[config.mk]
export PLATFORM = asap7
export DESIGN_NAME = bram_port_arbiter
export DESIGN_NICKNAME = d
export VERILOG_FILES = /design/src/rtl/bram_arb_pkg.sv /design/src/rtl/bram_arb_rsp_pipe.sv /design/src/rtl/bram_port_arbiter.sv
export SDC_FILE = /design/constraint.sdc
export NUM_CORES = 1
export LEC_CHECK = 0
export ABC_AREA = 1
export ABC_CLOCK_PERIOD_IN_PS = 240
export BUFFER_PORTS_ARGS = -buffer_cell BUFx3_ASAP7_75t_R
export CAP_MARGIN = 20
export CORE_ASPECT_RATIO = 1.25
export CORE_MARGIN = 1.2
export CORE_UTILIZATION = 44
export CORNER = TC
export DETAILED_ROUTE_END_ITERATION = 8
export HOLD_SLACK_MARGIN = 6.0
export PLACE_DENSITY = 0.78
export SLEW_MARGIN = 20
export SYNTH_ARGS = -nofsm -noshare
export SYNTH_HDL_FRONTEND = slang
export SYNTH_SLANG_ARGS = --single-unit
[constraint.sdc]
# times in ps, capacitances in fF
create_clock -name i_clk -period 240 [get_ports i_clk]
set_clock_uncertainty 20 [all_clocks]
set_input_delay 48 -clock i_clk [delete_from_list [all_inputs] [get_ports i_clk]]
set_output_delay 48 -clock i_clk [all_outputs]
set_load 2 [all_outputs]
[src/rtl/bram_arb_pkg.sv]
// Shared types for the BRAM port-A arbiter: response owner, arbiter state and
// the response-pipeline entry.
package bram_arb_pkg;

    typedef enum logic {
        OWN_LK  = 1'b0,
        OWN_CFG = 1'b1
    } owner_e;

    typedef enum logic {
        ST_INIT = 1'b0,
        ST_RUN  = 1'b1
    } state_e;

    typedef struct packed {
        logic   valid;
        owner_e owner;
    } rsp_entry_t;

endpackage

[src/rtl/bram_arb_rsp_pipe.sv]
// READ_LAT-deep {valid, owner} shift register that steers BRAM read data to the
// owner of each read; the non-owner's data output holds its last value.
module bram_arb_rsp_pipe
    import bram_arb_pkg::*;
#(
    parameter int unsigned READ_LAT   = 1,
    parameter int unsigned DATA_WIDTH = 32
) (
    input  logic                  i_clk,
    input  logic                  i_rst,
    input  logic                  i_push_valid,
    input  logic                  i_push_owner,
    input  logic [DATA_WIDTH-1:0] i_bram_dout,
    output logic                  o_lk_rsp_valid,
    output logic [DATA_WIDTH-1:0] o_lk_rsp_data,
    output logic                  o_cfg_rsp_valid,
    output logic [DATA_WIDTH-1:0] o_cfg_rsp_data
);

    rsp_entry_t            r_pipe [READ_LAT];
    rsp_entry_t            w_exit;
    logic                  w_lk_hit;
    logic                  w_cfg_hit;
    logic [DATA_WIDTH-1:0] r_lk_hold;
    logic [DATA_WIDTH-1:0] r_cfg_hold;

    assign w_exit    = r_pipe[READ_LAT-1];
    assign w_lk_hit  = w_exit.valid && (w_exit.owner == OWN_LK);
    assign w_cfg_hit = w_exit.valid && (w_exit.owner == OWN_CFG);

    always_ff @(posedge i_clk) begin
        if (i_rst) begin
            for (int i = 0; i < READ_LAT; i++) begin
                r_pipe[i] <= '{valid: 1'b0, owner: OWN_LK};
            end
            r_lk_hold  <= '0;
            r_cfg_hold <= '0;
        end else begin
            r_pipe[0] <= '{valid: i_push_valid, owner: owner_e'(i_push_owner)};
            for (int i = 1; i < READ_LAT; i++) begin
                r_pipe[i] <= r_pipe[i-1];
            end
            if (w_lk_hit) begin
                r_lk_hold <= i_bram_dout;
            end
            if (w_cfg_hit) begin
                r_cfg_hold <= i_bram_dout;
            end
        end
    end

    // The owner sees live BRAM data on its valid cycle; the hold register keeps it afterwards.
    always_comb begin
        o_lk_rsp_valid  = w_lk_hit;
        o_cfg_rsp_valid = w_cfg_hit;
        o_lk_rsp_data   = w_lk_hit ? i_bram_dout : r_lk_hold;
        o_cfg_rsp_data  = w_cfg_hit ? i_bram_dout : r_cfg_hold;
    end

endmodule

[src/rtl/bram_port_arbiter.sv]
// Port-A arbiter for the match-table BRAM: zero-fills after reset, then grants lookup
// or config with aging. Optional grant statistics under BRAM_ARB_STATS_EN.
module bram_port_arbiter
    import bram_arb_pkg::*;
#(
    parameter int unsigned NUM_COL    = 4,
    parameter int unsigned COL_WIDTH  = 8,
    parameter int unsigned ADDR_WIDTH = 10,
    parameter int unsigned READ_LAT   = 1,
    parameter int unsigned MAX_WAIT   = 4,
    localparam int unsigned DATA_WIDTH = NUM_COL * COL_WIDTH
) (
    input  logic                  i_clk,
    input  logic                  i_rst,
    input  logic                  i_lk_valid,
    output logic                  o_lk_ready,
    input  logic [ADDR_WIDTH-1:0] i_lk_addr,
    output logic                  o_lk_rsp_valid,
    output logic [DATA_WIDTH-1:0] o_lk_rsp_data,
    input  logic                  i_cfg_valid,
    output logic                  o_cfg_ready,
    input  logic [NUM_COL-1:0]    i_cfg_we,
    input  logic [ADDR_WIDTH-1:0] i_cfg_addr,
    input  logic [DATA_WIDTH-1:0] i_cfg_din,
    output logic                  o_cfg_rsp_valid,
    output logic [DATA_WIDTH-1:0] o_cfg_rsp_data,
    output logic                  o_init_done,
    output logic                  o_bram_en,
    output logic [NUM_COL-1:0]    o_bram_we,
    output logic [ADDR_WIDTH-1:0] o_bram_addr,
    output logic [DATA_WIDTH-1:0] o_bram_din,
    input  logic [DATA_WIDTH-1:0] i_bram_dout
`ifdef BRAM_ARB_STATS_EN
    ,
    input  logic                  i_stat_clr,
    output logic [31:0]           o_stat_lk_grants,
    output logic [31:0]           o_stat_cfg_grants,
    output logic [31:0]           o_stat_forced
`endif
);

    localparam int unsigned WAIT_W = $clog2(MAX_WAIT + 1);

    state_e                r_state;
    state_e                w_state_next;
    logic [ADDR_WIDTH-1:0] r_init_addr;
    logic [WAIT_W-1:0]     r_wait_cnt;
    logic [WAIT_W-1:0]     w_wait_next;
    logic                  w_forced;
    logic                  w_lk_grant;
    logic                  w_cfg_grant;
    logic                  w_push_valid;
    owner_e                w_push_owner;

    always_comb begin
        w_state_next = r_state;
        w_wait_next  = '0;
        w_forced     = 1'b0;
        w_lk_grant   = 1'b0;
        w_cfg_grant  = 1'b0;
        o_bram_en    = 1'b0;
        o_bram_we    = '0;
        o_bram_addr  = '0;
        o_bram_din   = i_cfg_din;
        // Gated by rst so the port is idle in the reset cycle itself.
        if (!i_rst) begin
            unique case (r_state)
                ST_INIT: begin
                    o_bram_en   = 1'b1;
                    o_bram_we   = '1;
                    o_bram_addr = r_init_addr;
                    o_bram_din  = '0;
                    if (r_init_addr == '1) begin
                        w_state_next = ST_RUN;
                    end
                end
                ST_RUN: begin
                    w_forced    = i_cfg_valid && (r_wait_cnt == WAIT_W'(MAX_WAIT));
                    w_cfg_grant = i_cfg_valid && (w_forced || !i_lk_valid);
                    w_lk_grant  = i_lk_valid && !w_cfg_grant;
                    if (w_cfg_grant) begin
                        o_bram_en   = 1'b1;
                        o_bram_we   = i_cfg_we;
                        o_bram_addr = i_cfg_addr;
                    end else if (w_lk_grant) begin
                        o_bram_en   = 1'b1;
                        o_bram_addr = i_lk_addr;
                    end
                    if (i_cfg_valid && !w_cfg_grant) begin
                        w_wait_next = (r_wait_cnt == WAIT_W'(MAX_WAIT)) ? r_wait_cnt
                                                                        : r_wait_cnt + WAIT_W'(1);
                    end
                end
                default: ;
            endcase
        end
    end

    assign o_lk_ready   = w_lk_grant;
    assign o_cfg_ready  = w_cfg_grant;
    assign o_init_done  = !i_rst && (r_state == ST_RUN);
    assign w_push_valid = w_lk_grant || (w_cfg_grant && (i_cfg_we == '0));
    assign w_push_owner = w_cfg_grant ? OWN_CFG : OWN_LK;

    always_ff @(posedge i_clk) begin
        if (i_rst) begin
            r_state     <= ST_INIT;
            r_init_addr <= '0;
            r_wait_cnt  <= '0;
        end else begin
            r_state    <= w_state_next;
            r_wait_cnt <= w_wait_next;
            if (r_state == ST_INIT) begin
                r_init_addr <= r_init_addr + ADDR_WIDTH'(1);
            end
        end
    end

    bram_arb_rsp_pipe #(
        .READ_LAT   (READ_LAT),
        .DATA_WIDTH (DATA_WIDTH)
    ) u_rsp_pipe (
        .i_clk           (i_clk),
        .i_rst           (i_rst),
        .i_push_valid    (w_push_valid),
        .i_push_owner    (w_push_owner),
        .i_bram_dout     (i_bram_dout),
        .o_lk_rsp_valid  (o_lk_rsp_valid),
        .o_lk_rsp_data   (o_lk_rsp_data),
        .o_cfg_rsp_valid (o_cfg_rsp_valid),
        .o_cfg_rsp_data  (o_cfg_rsp_data)
    );

`ifdef BRAM_ARB_STATS_EN
    logic [31:0] r_stat_lk;
    logic [31:0] r_stat_cfg;
    logic [31:0] r_stat_forced;

    // Clear has priority over a same-cycle increment.
    always_ff @(posedge i_clk) begin
        if (i_rst || i_stat_clr) begin
            r_stat_lk     <= '0;
            r_stat_cfg    <= '0;
            r_stat_forced <= '0;
        end else begin
            if (w_lk_grant && (r_stat_lk != '1)) begin
                r_stat_lk <= r_stat_lk + 32'd1;
            end
            if (w_cfg_grant && (r_stat_cfg != '1)) begin
                r_stat_cfg <= r_stat_cfg + 32'd1;
            end
            if (w_forced && (r_stat_forced != '1)) begin
                r_stat_forced <= r_stat_forced + 32'd1;
            end
        end
    end

    assign o_stat_lk_grants  = r_stat_lk;
    assign o_stat_cfg_grants = r_stat_cfg;
    assign o_stat_forced     = r_stat_forced;
`endif

endmodule

==> results of run 1 <==
[routing by layer]
metal / routed length [um] / share of wire [%] / vias up / track usage (%)
M4: 186 / 11 / 126 / 4.91
M2: 536 / 32 / 2578 / 17.4
M1: - / - / 2045 / -
M7: 0 / 0 / - / 0
M6: 0 / 0 / 0 / 0
M3: 845 / 50 / 357 / 20.2
M5: 117 / 6.9 / 0 / 4.89
[worst min-delay path: stages]
cell,delay (ps)
BUFx3,16
AOI21x1,13
INVx1,14
BUFx3,19
OAI21x1,6
[repair_timing]
action / CTS / global route
hold endpoints to repair: 41 / 0
setup buffers: 13 / 12
gates cloned: 7 / 2
hold buffers: 38 / 0
endpoints found under the setup margin: 138 / 149
pin swaps: 10 / 16
resized for setup: 105 / 60
[cells in the mapped netlist (2+ instances only)]
library cell and number:
BUFx4f 3, INVx1 28, AND2x2 77, BUFx2 9, AND2x4 21, BUFx3 8
NOR2x1 84, AO21x1 39, NOR2x2 3, AND3x1 10, NAND2x1 11, OA21x2 5
DFFHQNx1 80, BUFx12f 3, INVx3 2, AOI21x1 7, AO21x2 29, OAI21x1 17
AOI22x1 5, BUFx6f 6
[per-stage QoR]
| stage | setup TNS, ps | setup WS, ps | util [%] | instances |
|---|---|---|---|---|
| final | -11637 | -111 | 75.7 | 858 |
| after global routing | -12911 | -120 | 75.7 | 858 |
| after CTS | -10911 | -103 | 73.1 | 854 |
| after detailed placement | -2684 | -37.2 | 64.7 | 785 |
| after global placement | -2465 | -30.4 | 64.7 | 785 |
| after floorplan | -881 | -18.9 | - | 458 |
[cells in the final DEF, fill, tap and decap left out, types with 3 or more instances in the layout]
cell type / count
AND2x2: 45
AND2x4: 53
AND3x1: 10
AO21x1: 39
AO21x2: 29
AOI21x1: 7
AOI22x1: 5
BUFx12f: 10
BUFx2: 39
BUFx3: 187
BUFx4: 10
BUFx4f: 4
BUFx6f: 78
DFFHQNx1: 80
INVx1: 25
INVx3: 3
NAND2x1: 9
NAND2x2: 3
NOR2x1: 50
NOR2x2: 37
OA21x2: 5
OAI21x1: 17
[area by class of cell]
class	count	share of cell area, %
clock buffer	14	1.97
clock inverter	2	0.177
inverter	31	1.60
multi-input combinational	318	35.5
sequential	80	23.5
tap	94	2.77
timing repair buffer	318	34.3
timing repair inverter	1	0.0736
[logic make-up after synthesis]
group / count (synthesis) / share of synthesized area [%]
AOI/OAI and AO/OA: 103 / 17.7
xor gates and xnor gates: 1 / 0.270
buffers and inverters: 60 / 8.12
DFF: 80 / 39.3
and+or+nand+nor: 214 / 34.6
[power by group through the flow]
stage	Clock, mW	Sequential [mW]	Combinational, mW
final	0.297	0.394	0.141
after CTS	0.300	0.394	0.127
after detailed placement	0	0.412	0.105
after global placement	0	0.412	0.104
after global routing	0.311	0.394	0.146
after floorplan	0	0.412	0.0444
[sequential cells by signal (all words and copies together), names as in the netlist]
name                   cells
u_rsp_pipe.r_lk_hold      32
u_rsp_pipe.r_pipe          2
r_wait_cnt                 3
r_init_addr               10
r_state                    1
u_rsp_pipe.r_cfg_hold     32
[final timing paths]
| kind | from | slack (ps) | end |
|---|---|---|---|
| setup / recovery | r_state | -111 | o_bram_din[20] |
| hold reg to reg | r_init_addr[7] | 49 | r_init_addr[7] |
| setup reg to reg | r_state | -34 | r_init_addr[6] |
| hold / removal | i_cfg_valid | 18 | u_rsp_pipe.r_pipe[0][1] |
==> reports/qor.yml, run 1 <==
status: "finished with violations"
violations: "negative setup slack"
h-tree-depth: 3
track_usage_pct: 9.72
p_int_uw: 639
routed_wl_um: 1690
yosys_most_used_dff: "DFFHQNx1"
clockRootBuffer: "BUFx4"
combinationalPowerShare_pct: 17.0
cts_tree: "done"
yosysTopAreaCellShare_pct: 39.3
clkPwrFrac_pct: 35.7
fin_crit_ps: 351
coreArea_sq_um: 131
clockBufferDepth: 2
holdWs_ps: 17.9
drive_gt1_share_pct: 67.7
clock-sinks: 80
diodes: 0
p_seq_share_pct: 47.4
slew_violations: 0
multi_input_area_sq_um: 35.2
synthCells: 458
arrival_ps: 283
grt_start_max_net_pins: 39
boundaryPins: 208
yosysSeqAreaShare_pct: 39.3
finalPower_uw: 832
initial_core_util_pct: 45.4
slowest_stage: "DFFHQNx1"
max_stage_delay_ps: 68
min_path_cells: 5
rr_worst_depth: 9
numPortBuffers: 207
period_share_pct: 146
dp_hpwl_um: 1190
synth_cell_type_count: 31
setup_viol: 148
ant_nets: 0
grt_pass1_vias: 5228
clock_latency_ps: 64
synthDominantAreaCellType: "DFFHQNx1"
crit_cells: 8
synth_warnings: 1
hold_violations: 0
post_dp_cell_area_sq_um: 84.7
required_ps: 172
first_pass_iters: 3
fmax_ghz: 2.85
syn_to_final_growth_pct: 66.8
path_class: "flip-flop to output pin"
nFillCells: 526
setup_ws_ps: -111
drc: 0
maxCapViolCount: 0
place.gp.congestion: 0.560
drtIter0Drc: 57
netlist_area_sq_um: 59.4
min_path_type: "input port to flip-flop"
die-area_sq_um: 197
grt_overflow: 0
avgViaCountPerCell: 5.95
critPathBufInv: 6
ys_seq_elements: 80
tightest_slew_ps: 75.4
endpoint_kind: "output pin"
swShare_pct: 23.2
die_w_um: 12.8
numCtsBuffers: 9
synthArstFlopShare_pct: 0
start_kind: "flip-flop"
power_switching_uw: 193
pwr_density_cell_nw_per_um2: 8400
die_h_um: 15.4
ff_latch_area_sq_um: 23.3
crit_top_cell: "BUFx12f"
final_cell_area_sq_um: 99.1
crit_family: "buffers and inverters"
netlist_top_cells_area: "DFFHQNx1 (39%), NOR2x1 (12%), AND2x2 (11%)"
leakagePower_nw: 133
peakVddDrop_mv: 5.13
finalNetCount: 851
cp_max_fo: 6
grt_pass1_wl_um: 2500
row_count: 47
vias: 5106
clkSlewWorstSetupHoldPaths_ps: 25
routedWlPerCell_um: 1.96
max_slew_margin_pct: 76.4
synth_fp_nets: 550
synth_area_per_cell_sq_um: 0.130
rsz0062_at_grt: "yes"
cp_cell_sequence: "BUFx3, INVx3, NOR2x2, INVx4, BUFx12f, BUFx12f, AND2x2, BUFx6f"
Note: power is estimated with default switching activity, not from simulation.
==> inputs of run 2 (changes only) <==
--- a/config.mk
+++ b/config.mk
@@ -6,16 +6,16 @@
 export NUM_CORES = 1
 export LEC_CHECK = 0
 export ABC_AREA = 1
-export ABC_CLOCK_PERIOD_IN_PS = 240
+export ABC_CLOCK_PERIOD_IN_PS = 412
 export BUFFER_PORTS_ARGS = -buffer_cell BUFx3_ASAP7_75t_R
 export CAP_MARGIN = 20
 export CORE_ASPECT_RATIO = 1.25
 export CORE_MARGIN = 1.2
-export CORE_UTILIZATION = 44
+export CORE_UTILIZATION = 53
 export CORNER = TC
 export DETAILED_ROUTE_END_ITERATION = 8
 export HOLD_SLACK_MARGIN = 6.0
-export PLACE_DENSITY = 0.78
+export PLACE_DENSITY = 0.88
 export SLEW_MARGIN = 20
 export SYNTH_ARGS = -nofsm -noshare
 export SYNTH_HDL_FRONTEND = slang
==> constraint.sdc (replaced) <==
# times in ps, capacitances in fF
create_clock -name i_clk -period 412 [get_ports i_clk]
set_clock_uncertainty 20 [all_clocks]
set_input_delay 82.4 -clock i_clk [delete_from_list [all_inputs] [get_ports i_clk]]
set_output_delay 82.4 -clock i_clk [all_outputs]
set_load 2 [all_outputs]
==> run 2 against run 1 <==
  * The run now ends clean
  * Hold slack got worse by 1.8 ps
  * Routed wire length down 22%
  * Register-to-register slack better by 180 ps
  * Sequential share of layout area increased by 5.6 points
  * Worst setup slack gained 120 ps
  * Cell count is 13% lower
  * Critical path type unchanged
  * Largest cell class unchanged
  * Highest routed layer unchanged
==> reports/qor.yml, run 2 (synthesis gave the netlist of run 1 again) <==
status: "complete, no violations"
initial_core_util_pct: 54.5  # +9.1 points
start_kind: "flip-flop"
grt_pass1_wl_um: 2080  # -17%
fin_crit_ps: 401
vias: 4493  # -12%
grt_overflow: 0  # unchanged
numPortBuffers: 207  # unchanged
max_stage_delay_ps: 59  # -9 ps
min_path_type: "input port to flip-flop"
reg2reg_to: "r_init_addr[6]"
cp_max_fo: 26  # +20
grt_pass1_vias: 4517  # -14%
path_class: "flip-flop to output pin"
startpoint: "u_rsp_pipe.r_pipe[0][0]"
post_dp_cell_area_sq_um: 77.4  # -8.6%
drc: 0  # unchanged
grt_start_max_net_pins: 49  # +26%
rr_worst_depth: 7  # -2
max_slew_margin_pct: 53.8  # -23 points
finalPower_uw: 470  # -44%
routedWlPerCell_um: 1.76  # -10%
final_common_cell: "BUFx3"
routed_wl_um: 1320  # -22%
rrSetupSlack_ps: 149  # +183 ps
track_usage_pct: 9.45  # -0.27 points
die-area_sq_um: 169  # -14%
die_h_um: 14.2  # -7.5%
die_w_um: 11.9  # -7.2%
fin_util_pct: 73.4  # -2.3 points
final_cell_area_sq_um: 80.1  # -19%
row_count: 43  # -8.5%
first_pass_iters: 3  # unchanged
leakagePower_nw: 94.9  # -29%
numCtsBuffers: 9  # unchanged
ant_nets: 0  # unchanged
clockBufferDepth: 2  # unchanged
layout_common_cells: "BUFx3 (211), NOR2x1 (84), DFFHQNx1 (79), AND2x2 (77), AO21x1 (39)"
setup_tns_ps: 0  # +11637 ps
reg2reg_from: "r_state"
arrival_ps: 298  # +16 ps
dp_hpwl_um: 1080  # -9.3%
required_ps: 310  # +138 ps
reg.largest.list: "u_rsp_pipe.r_cfg_hold: 32 flops, u_rsp_pipe.r_lk_hold: 32 flops, r_init_addr: 10 flops"
finalNetCount: 747  # -12%
maxCapViolCount: 0  # unchanged
clock_latency_ps: 63  # about the same
slew_violations: 0  # unchanged
drive_gt1_share_pct: 57.1  # -11 points
cts_tree: "done"
clkSlewWorstSetupHoldPaths_ps: 24  # about the same
holdWs_ps: 16.0  # -1.85 ps
endpoint_kind: "output pin"
tightest_slew_ps: 148  # +72.4 ps
diodes: 0  # unchanged
cp_cell_sequence: "INVx1, OR2x2, INVx4, BUFx10, NOR2x1, AO21x2, BUFx3"
slowest_stage: "DFFHQNx1"
period_share_pct: 97.3
h-tree-depth: 3  # unchanged
syn_to_final_growth_pct: 34.8
drtIter0Drc: 113  # +98%
hold_violations: 0  # unchanged
crit_path_end: "o_lk_rsp_data[6]"
clock-sinks: 80  # unchanged
avgViaCountPerCell: 6.02  # +1.2%
coreArea_sq_um: 109  # -17%
clockRootBuffer: "BUFx4"
boundaryPins: 208  # unchanged
setup_viol: 0  # -100%
cts_hold_buffers: 0  # -100%
peakVddDrop_mv: 3.10  # -39%
pwr_density_cell_nw_per_um2: 5870  # -30%
place.gp.congestion: 0.566  # +1.1%
fmax_ghz: 2.50
[run 2: changes by cell type in the layout (fill, tap and decap cells not counted), moves of 32 or more]
cell,previous run,this run
NOR2x2,37,3
AND2x2,45,77
BUFx2,39,1
BUFx6f,78,3
NOR2x1,50,84
AND2x4,53,21
[run 2: worst min-delay path by stage]
stage	end	slack (ps)	cells past startpoint	startpoint
global route	r_state	14	2	i_rst
detailed placement	r_wait_cnt[0]	46	1	r_wait_cnt[0]
global placement	r_wait_cnt[0]	45	1	r_wait_cnt[0]
finish	r_state	16	2	i_rst
CTS	r_state	17	2	i_rst
floorplan	r_wait_cnt[0]	43	1	r_wait_cnt[0]
[run 2: power breakdown]
part	switching, mW	total [mW]	internal (mW)
Combinational	0.0232	0.0544	0.0312
Sequential	0.00105	0.230	0.229
Clock	0.0790	0.185	0.106
[run 2: repair_timing]
action | in CTS | in global routing
gates resized for setup | 3 | 3
setup buffers | 1 | 0
endpoints found under the setup margin | 36 | 24
pin swaps | 1 | 0
[run 2: through the flow]
| stage | cells | worst slack, ps |
|---|---|---|
| 2_1_floorplan | 458 | 92.7 |
| 3_3_place_gp | 729 | 42.9 |
| 3_5_place_dp | 729 | 40.2 |
| 4_1_cts | 746 | 7.23 |
| 5_1_grt | 746 | -1.80 |
| 6_report | 746 | 11.3 |
[run 2: final cells by class]
class	instances	area, sq um
Multi-Input combinational cell	318	31.2
Fill cell	562	29.0
Sequential cell	80	23.3
Timing Repair Buffer	215	19.1
Tap cell	86	2.51
Clock buffer	14	2.19
Inverter	31	1.53
Clock inverter	2	0.146
[run 2: critical path: cells and delay by family, from the launching register on]
| family | cells | cell delay, ps |
|---|---|---|
| AO/OA/AOI/OAI | 1 | 29 |
| flip-flops | 1 | 59 |
| AND/OR/NAND/NOR | 2 | 42 |
| buffers and inverters | 4 | 97 |
[run 2: routing by layer]
metal / track usage [%] / wire (um) / share of wire (%) / vias up
M1: - / - / - / 1837
M6: 0 / 0 / 0 / 0
M7: 0 / 0 / 0 / -
M4: 7.68 / 223 / 17 / 92
M5: 3.26 / 69 / 5.2 / 0
M3: 18.4 / 601 / 46 / 305
M2: 17.3 / 422 / 32 / 2259
==> inputs of run 3 (changes only) <==
--- a/config.mk
+++ b/config.mk
@@ -15,7 +15,7 @@
 export CORNER = TC
 export DETAILED_ROUTE_END_ITERATION = 8
 export HOLD_SLACK_MARGIN = 6.0
-export PLACE_DENSITY = 0.88
+export PLACE_DENSITY = 0.89
 export SLEW_MARGIN = 20
 export SYNTH_ARGS = -nofsm -noshare
 export SYNTH_HDL_FRONTEND = slang
==> run 3 against run 2 <==
  * Die area is the same
  * Combinational power is essentially flat
  * Sequential share of layout area grew 0.25 points
  * Core utilization shrank 0.63 points
  * Routed wire length grew 3.0%
  * Non-clock buffer count grew 1
  * Register-to-register slack is essentially flat
  * Critical path depth shrank 2
==> reports/qor.yml, run 3 (synthesis gave the netlist of run 1 again) <==
clockRootBuffer: "BUFx4"
final_common_cell: "BUFx3"
layout_common_cells: "BUFx3 (213), NOR2x1 (84), DFFHQNx1 (79), AND2x2 (77), AO21x1 (39)"
routed_wl_um: 1360  # +3.0%
cp_cell_sequence: "INVx2, NOR2x2, INVx5, AND2x2, BUFx3"
h-tree-depth: 3  # unchanged
dp_hpwl_um: 1110  # +2.7%
numPortBuffers: 207  # unchanged
fin_crit_ps: 396  # -4.38 ps
maxCapViolCount: 0  # unchanged
combinationalPowerShare_pct: 13.0  # +1.4 points
clockBufferDepth: 2  # unchanged
m2Wirelength_um: 433  # +2.6%
arrival_ps: 294  # -4 ps
endpoint_kind: "output pin"
die-area_sq_um: 169  # unchanged
min_path_type: "input port to flip-flop"
power_switching_uw: 99.9  # -3.2%
multi_input_area_sq_um: 31.2  # unchanged
drtIter0Drc: 52  # -54%
max_stage_delay_ps: 79  # +20 ps
grt_overflow: 0  # unchanged
fin_util_pct: 72.8  # -0.63 points
max_slew_margin_pct: 52.5  # -1.4 points
syn_to_final_growth_pct: 33.6
boundaryPins: 208  # unchanged
finalPower_uw: 419  # -11%
track_usage_pct: 9.83  # +0.38 points
reg.largest.list: "u_rsp_pipe.r_cfg_hold: 32 flops, u_rsp_pipe.r_lk_hold: 32 flops, r_init_addr: 10 flops"
cp_max_fo: 35  # +35%
row_count: 43  # unchanged
place.gp.congestion: 0.576  # +1.7%
first_pass_iters: 2  # -1
leakagePower_nw: 93.8  # -1.3%
rsz0062_at_grt: "no"
die_w_um: 11.9  # unchanged
clock-sinks: 80  # unchanged
pwr_density_cell_nw_per_um2: 5280  # -9.9%
setup_tns_ps: 0  # unchanged
setup_viol: 0  # unchanged
tightest_slew_ps: 152  # +4.36 ps
initial_core_util_pct: 54.5  # unchanged
m3RoutedLength_um: 625  # +4.0%
clkSlewWorstSetupHoldPaths_ps: 24  # about the same
swShare_pct: 23.8  # +1.8 points
routedWlPerCell_um: 1.81  # +2.8%
cts_hold_buffers: 0  # unchanged
coreArea_sq_um: 109  # unchanged
diodes: 0  # unchanged
p_seq_share_pct: 54.9  # +5.9 points
cts_tree: "done"
hold_violations: 0  # unchanged
vias: 4527  # +0.76%
slowest_stage: "DFFHQNx2"
p_int_uw: 319  # -13%
finalNetCount: 748  # +0.13%
status: "complete, no violations"
ff_latch_area_sq_um: 23.3  # unchanged
peakVddDrop_mv: 3.09  # -0.52%
numCtsBuffers: 9  # unchanged
drive_gt1_share_pct: 57.2  # +0.065 points
clock_latency_ps: 63  # about the same
clkPwrFrac_pct: 32.1  # -7.3 points
dr_wl_m4_um: 212  # -4.9%
grt_pass1_vias: 4671  # +3.4%
drc: 0  # unchanged
fmax_ghz: 2.52  # +1.1%
avgViaCountPerCell: 6.06  # +0.62%
path_class: "flip-flop to output pin"
slew_violations: 0  # unchanged
grt_start_max_net_pins: 49  # unchanged
ant_nets: 0  # unchanged
period_share_pct: 96.2  # -1.1 points
nFillCells: 554  # -1.4%
grt_pass1_wl_um: 2140  # +2.8%
required_ps: 310  # about the same
start_kind: "flip-flop"
die_h_um: 14.2  # unchanged
-- run 3: cell count changes in the layout (fill, tap and decap cells not counted) --
cell / previous run / this run
BUFx10: 2 / 0
BUFx24: 2 / 0
BUFx3: 211 / 213
BUFx4f: 1 / 3
BUFx12f: 0 / 1
BUFx2: 1 / 2
BUFx6f: 3 / 2
-- run 3: layout make-up --
cell class | instances | area share [%]
inverters | 31 | 1.93
clock buffers | 14 | 1.78
multi-input cells | 318 | 39.4
repair buffers | 216 | 24.2
clock inverters | 2 | 0.184
flip-flops and latches | 80 | 29.4
well taps | 86 | 3.16
-- run 3: path summary, 6_finish.rpt --
path	start	endpoint	slack (ps)	cells past startpoint
worst min-delay path	i_rst	r_state	16	2
worst max-delay path	r_state	o_bram_din[12]	16	5
worst min register to register	r_wait_cnt[0]	r_wait_cnt[0]	45	1
worst max register to register	r_state	r_init_addr[6]	149	7
-- run 3: per-layer routing --
layer	global-route usage, %	part of all wire (%)
M2	17.3	32
M3	19.6	46
M4	7.58	16
M5	3.88	6.2
M6	0	0
M7	0	0
-- run 3: worst max-delay path: cells and delay by family (launching register included) --
kind          cells  cell delay [ps]
simple gates      2               63
flops             1               79
buf+inv           3               83
-- run 3: timing repair --
action | CTS | global route
pin swaps | 1 | 0
endpoints found under the setup margin | 36 | 17
hold endpoints to repair | 0 | 0
setup buffers | 2 | 0
gates cloned | 0 | 0
resized for setup | 3 | 4
-- run 3: metrics by stage --
stage / instance area (sq um) / setup slack (ps) / cells / hold WS [ps]
3_3_place_gp: 77.4 / 42.4 / 729 / 44.4
5_1_grt: 79.4 / 4.07 / 747 / 11.6
3_5_place_dp: 77.4 / 38.4 / 729 / 45.2
2_1_floorplan: 59.4 / 92.7 / 458 / 42.8
4_1_cts: 79.2 / 5.43 / 747 / 16.5
6_report: 79.4 / 15.7 / 747 / 15.8
-- run 3: power groups by stage --
stage | combinational [mW] | clock [mW] | sequential (mW)
final | 0.0546 | 0.135 | 0.230
after global routing | 0.0569 | 0.143 | 0.230
after CTS | 0.0550 | 0.137 | 0.230
after detailed placement | 0.0548 | 0 | 0.240
after global placement | 0.0540 | 0 | 0.240
after floorplan | 0.0229 | 0 | 0.240
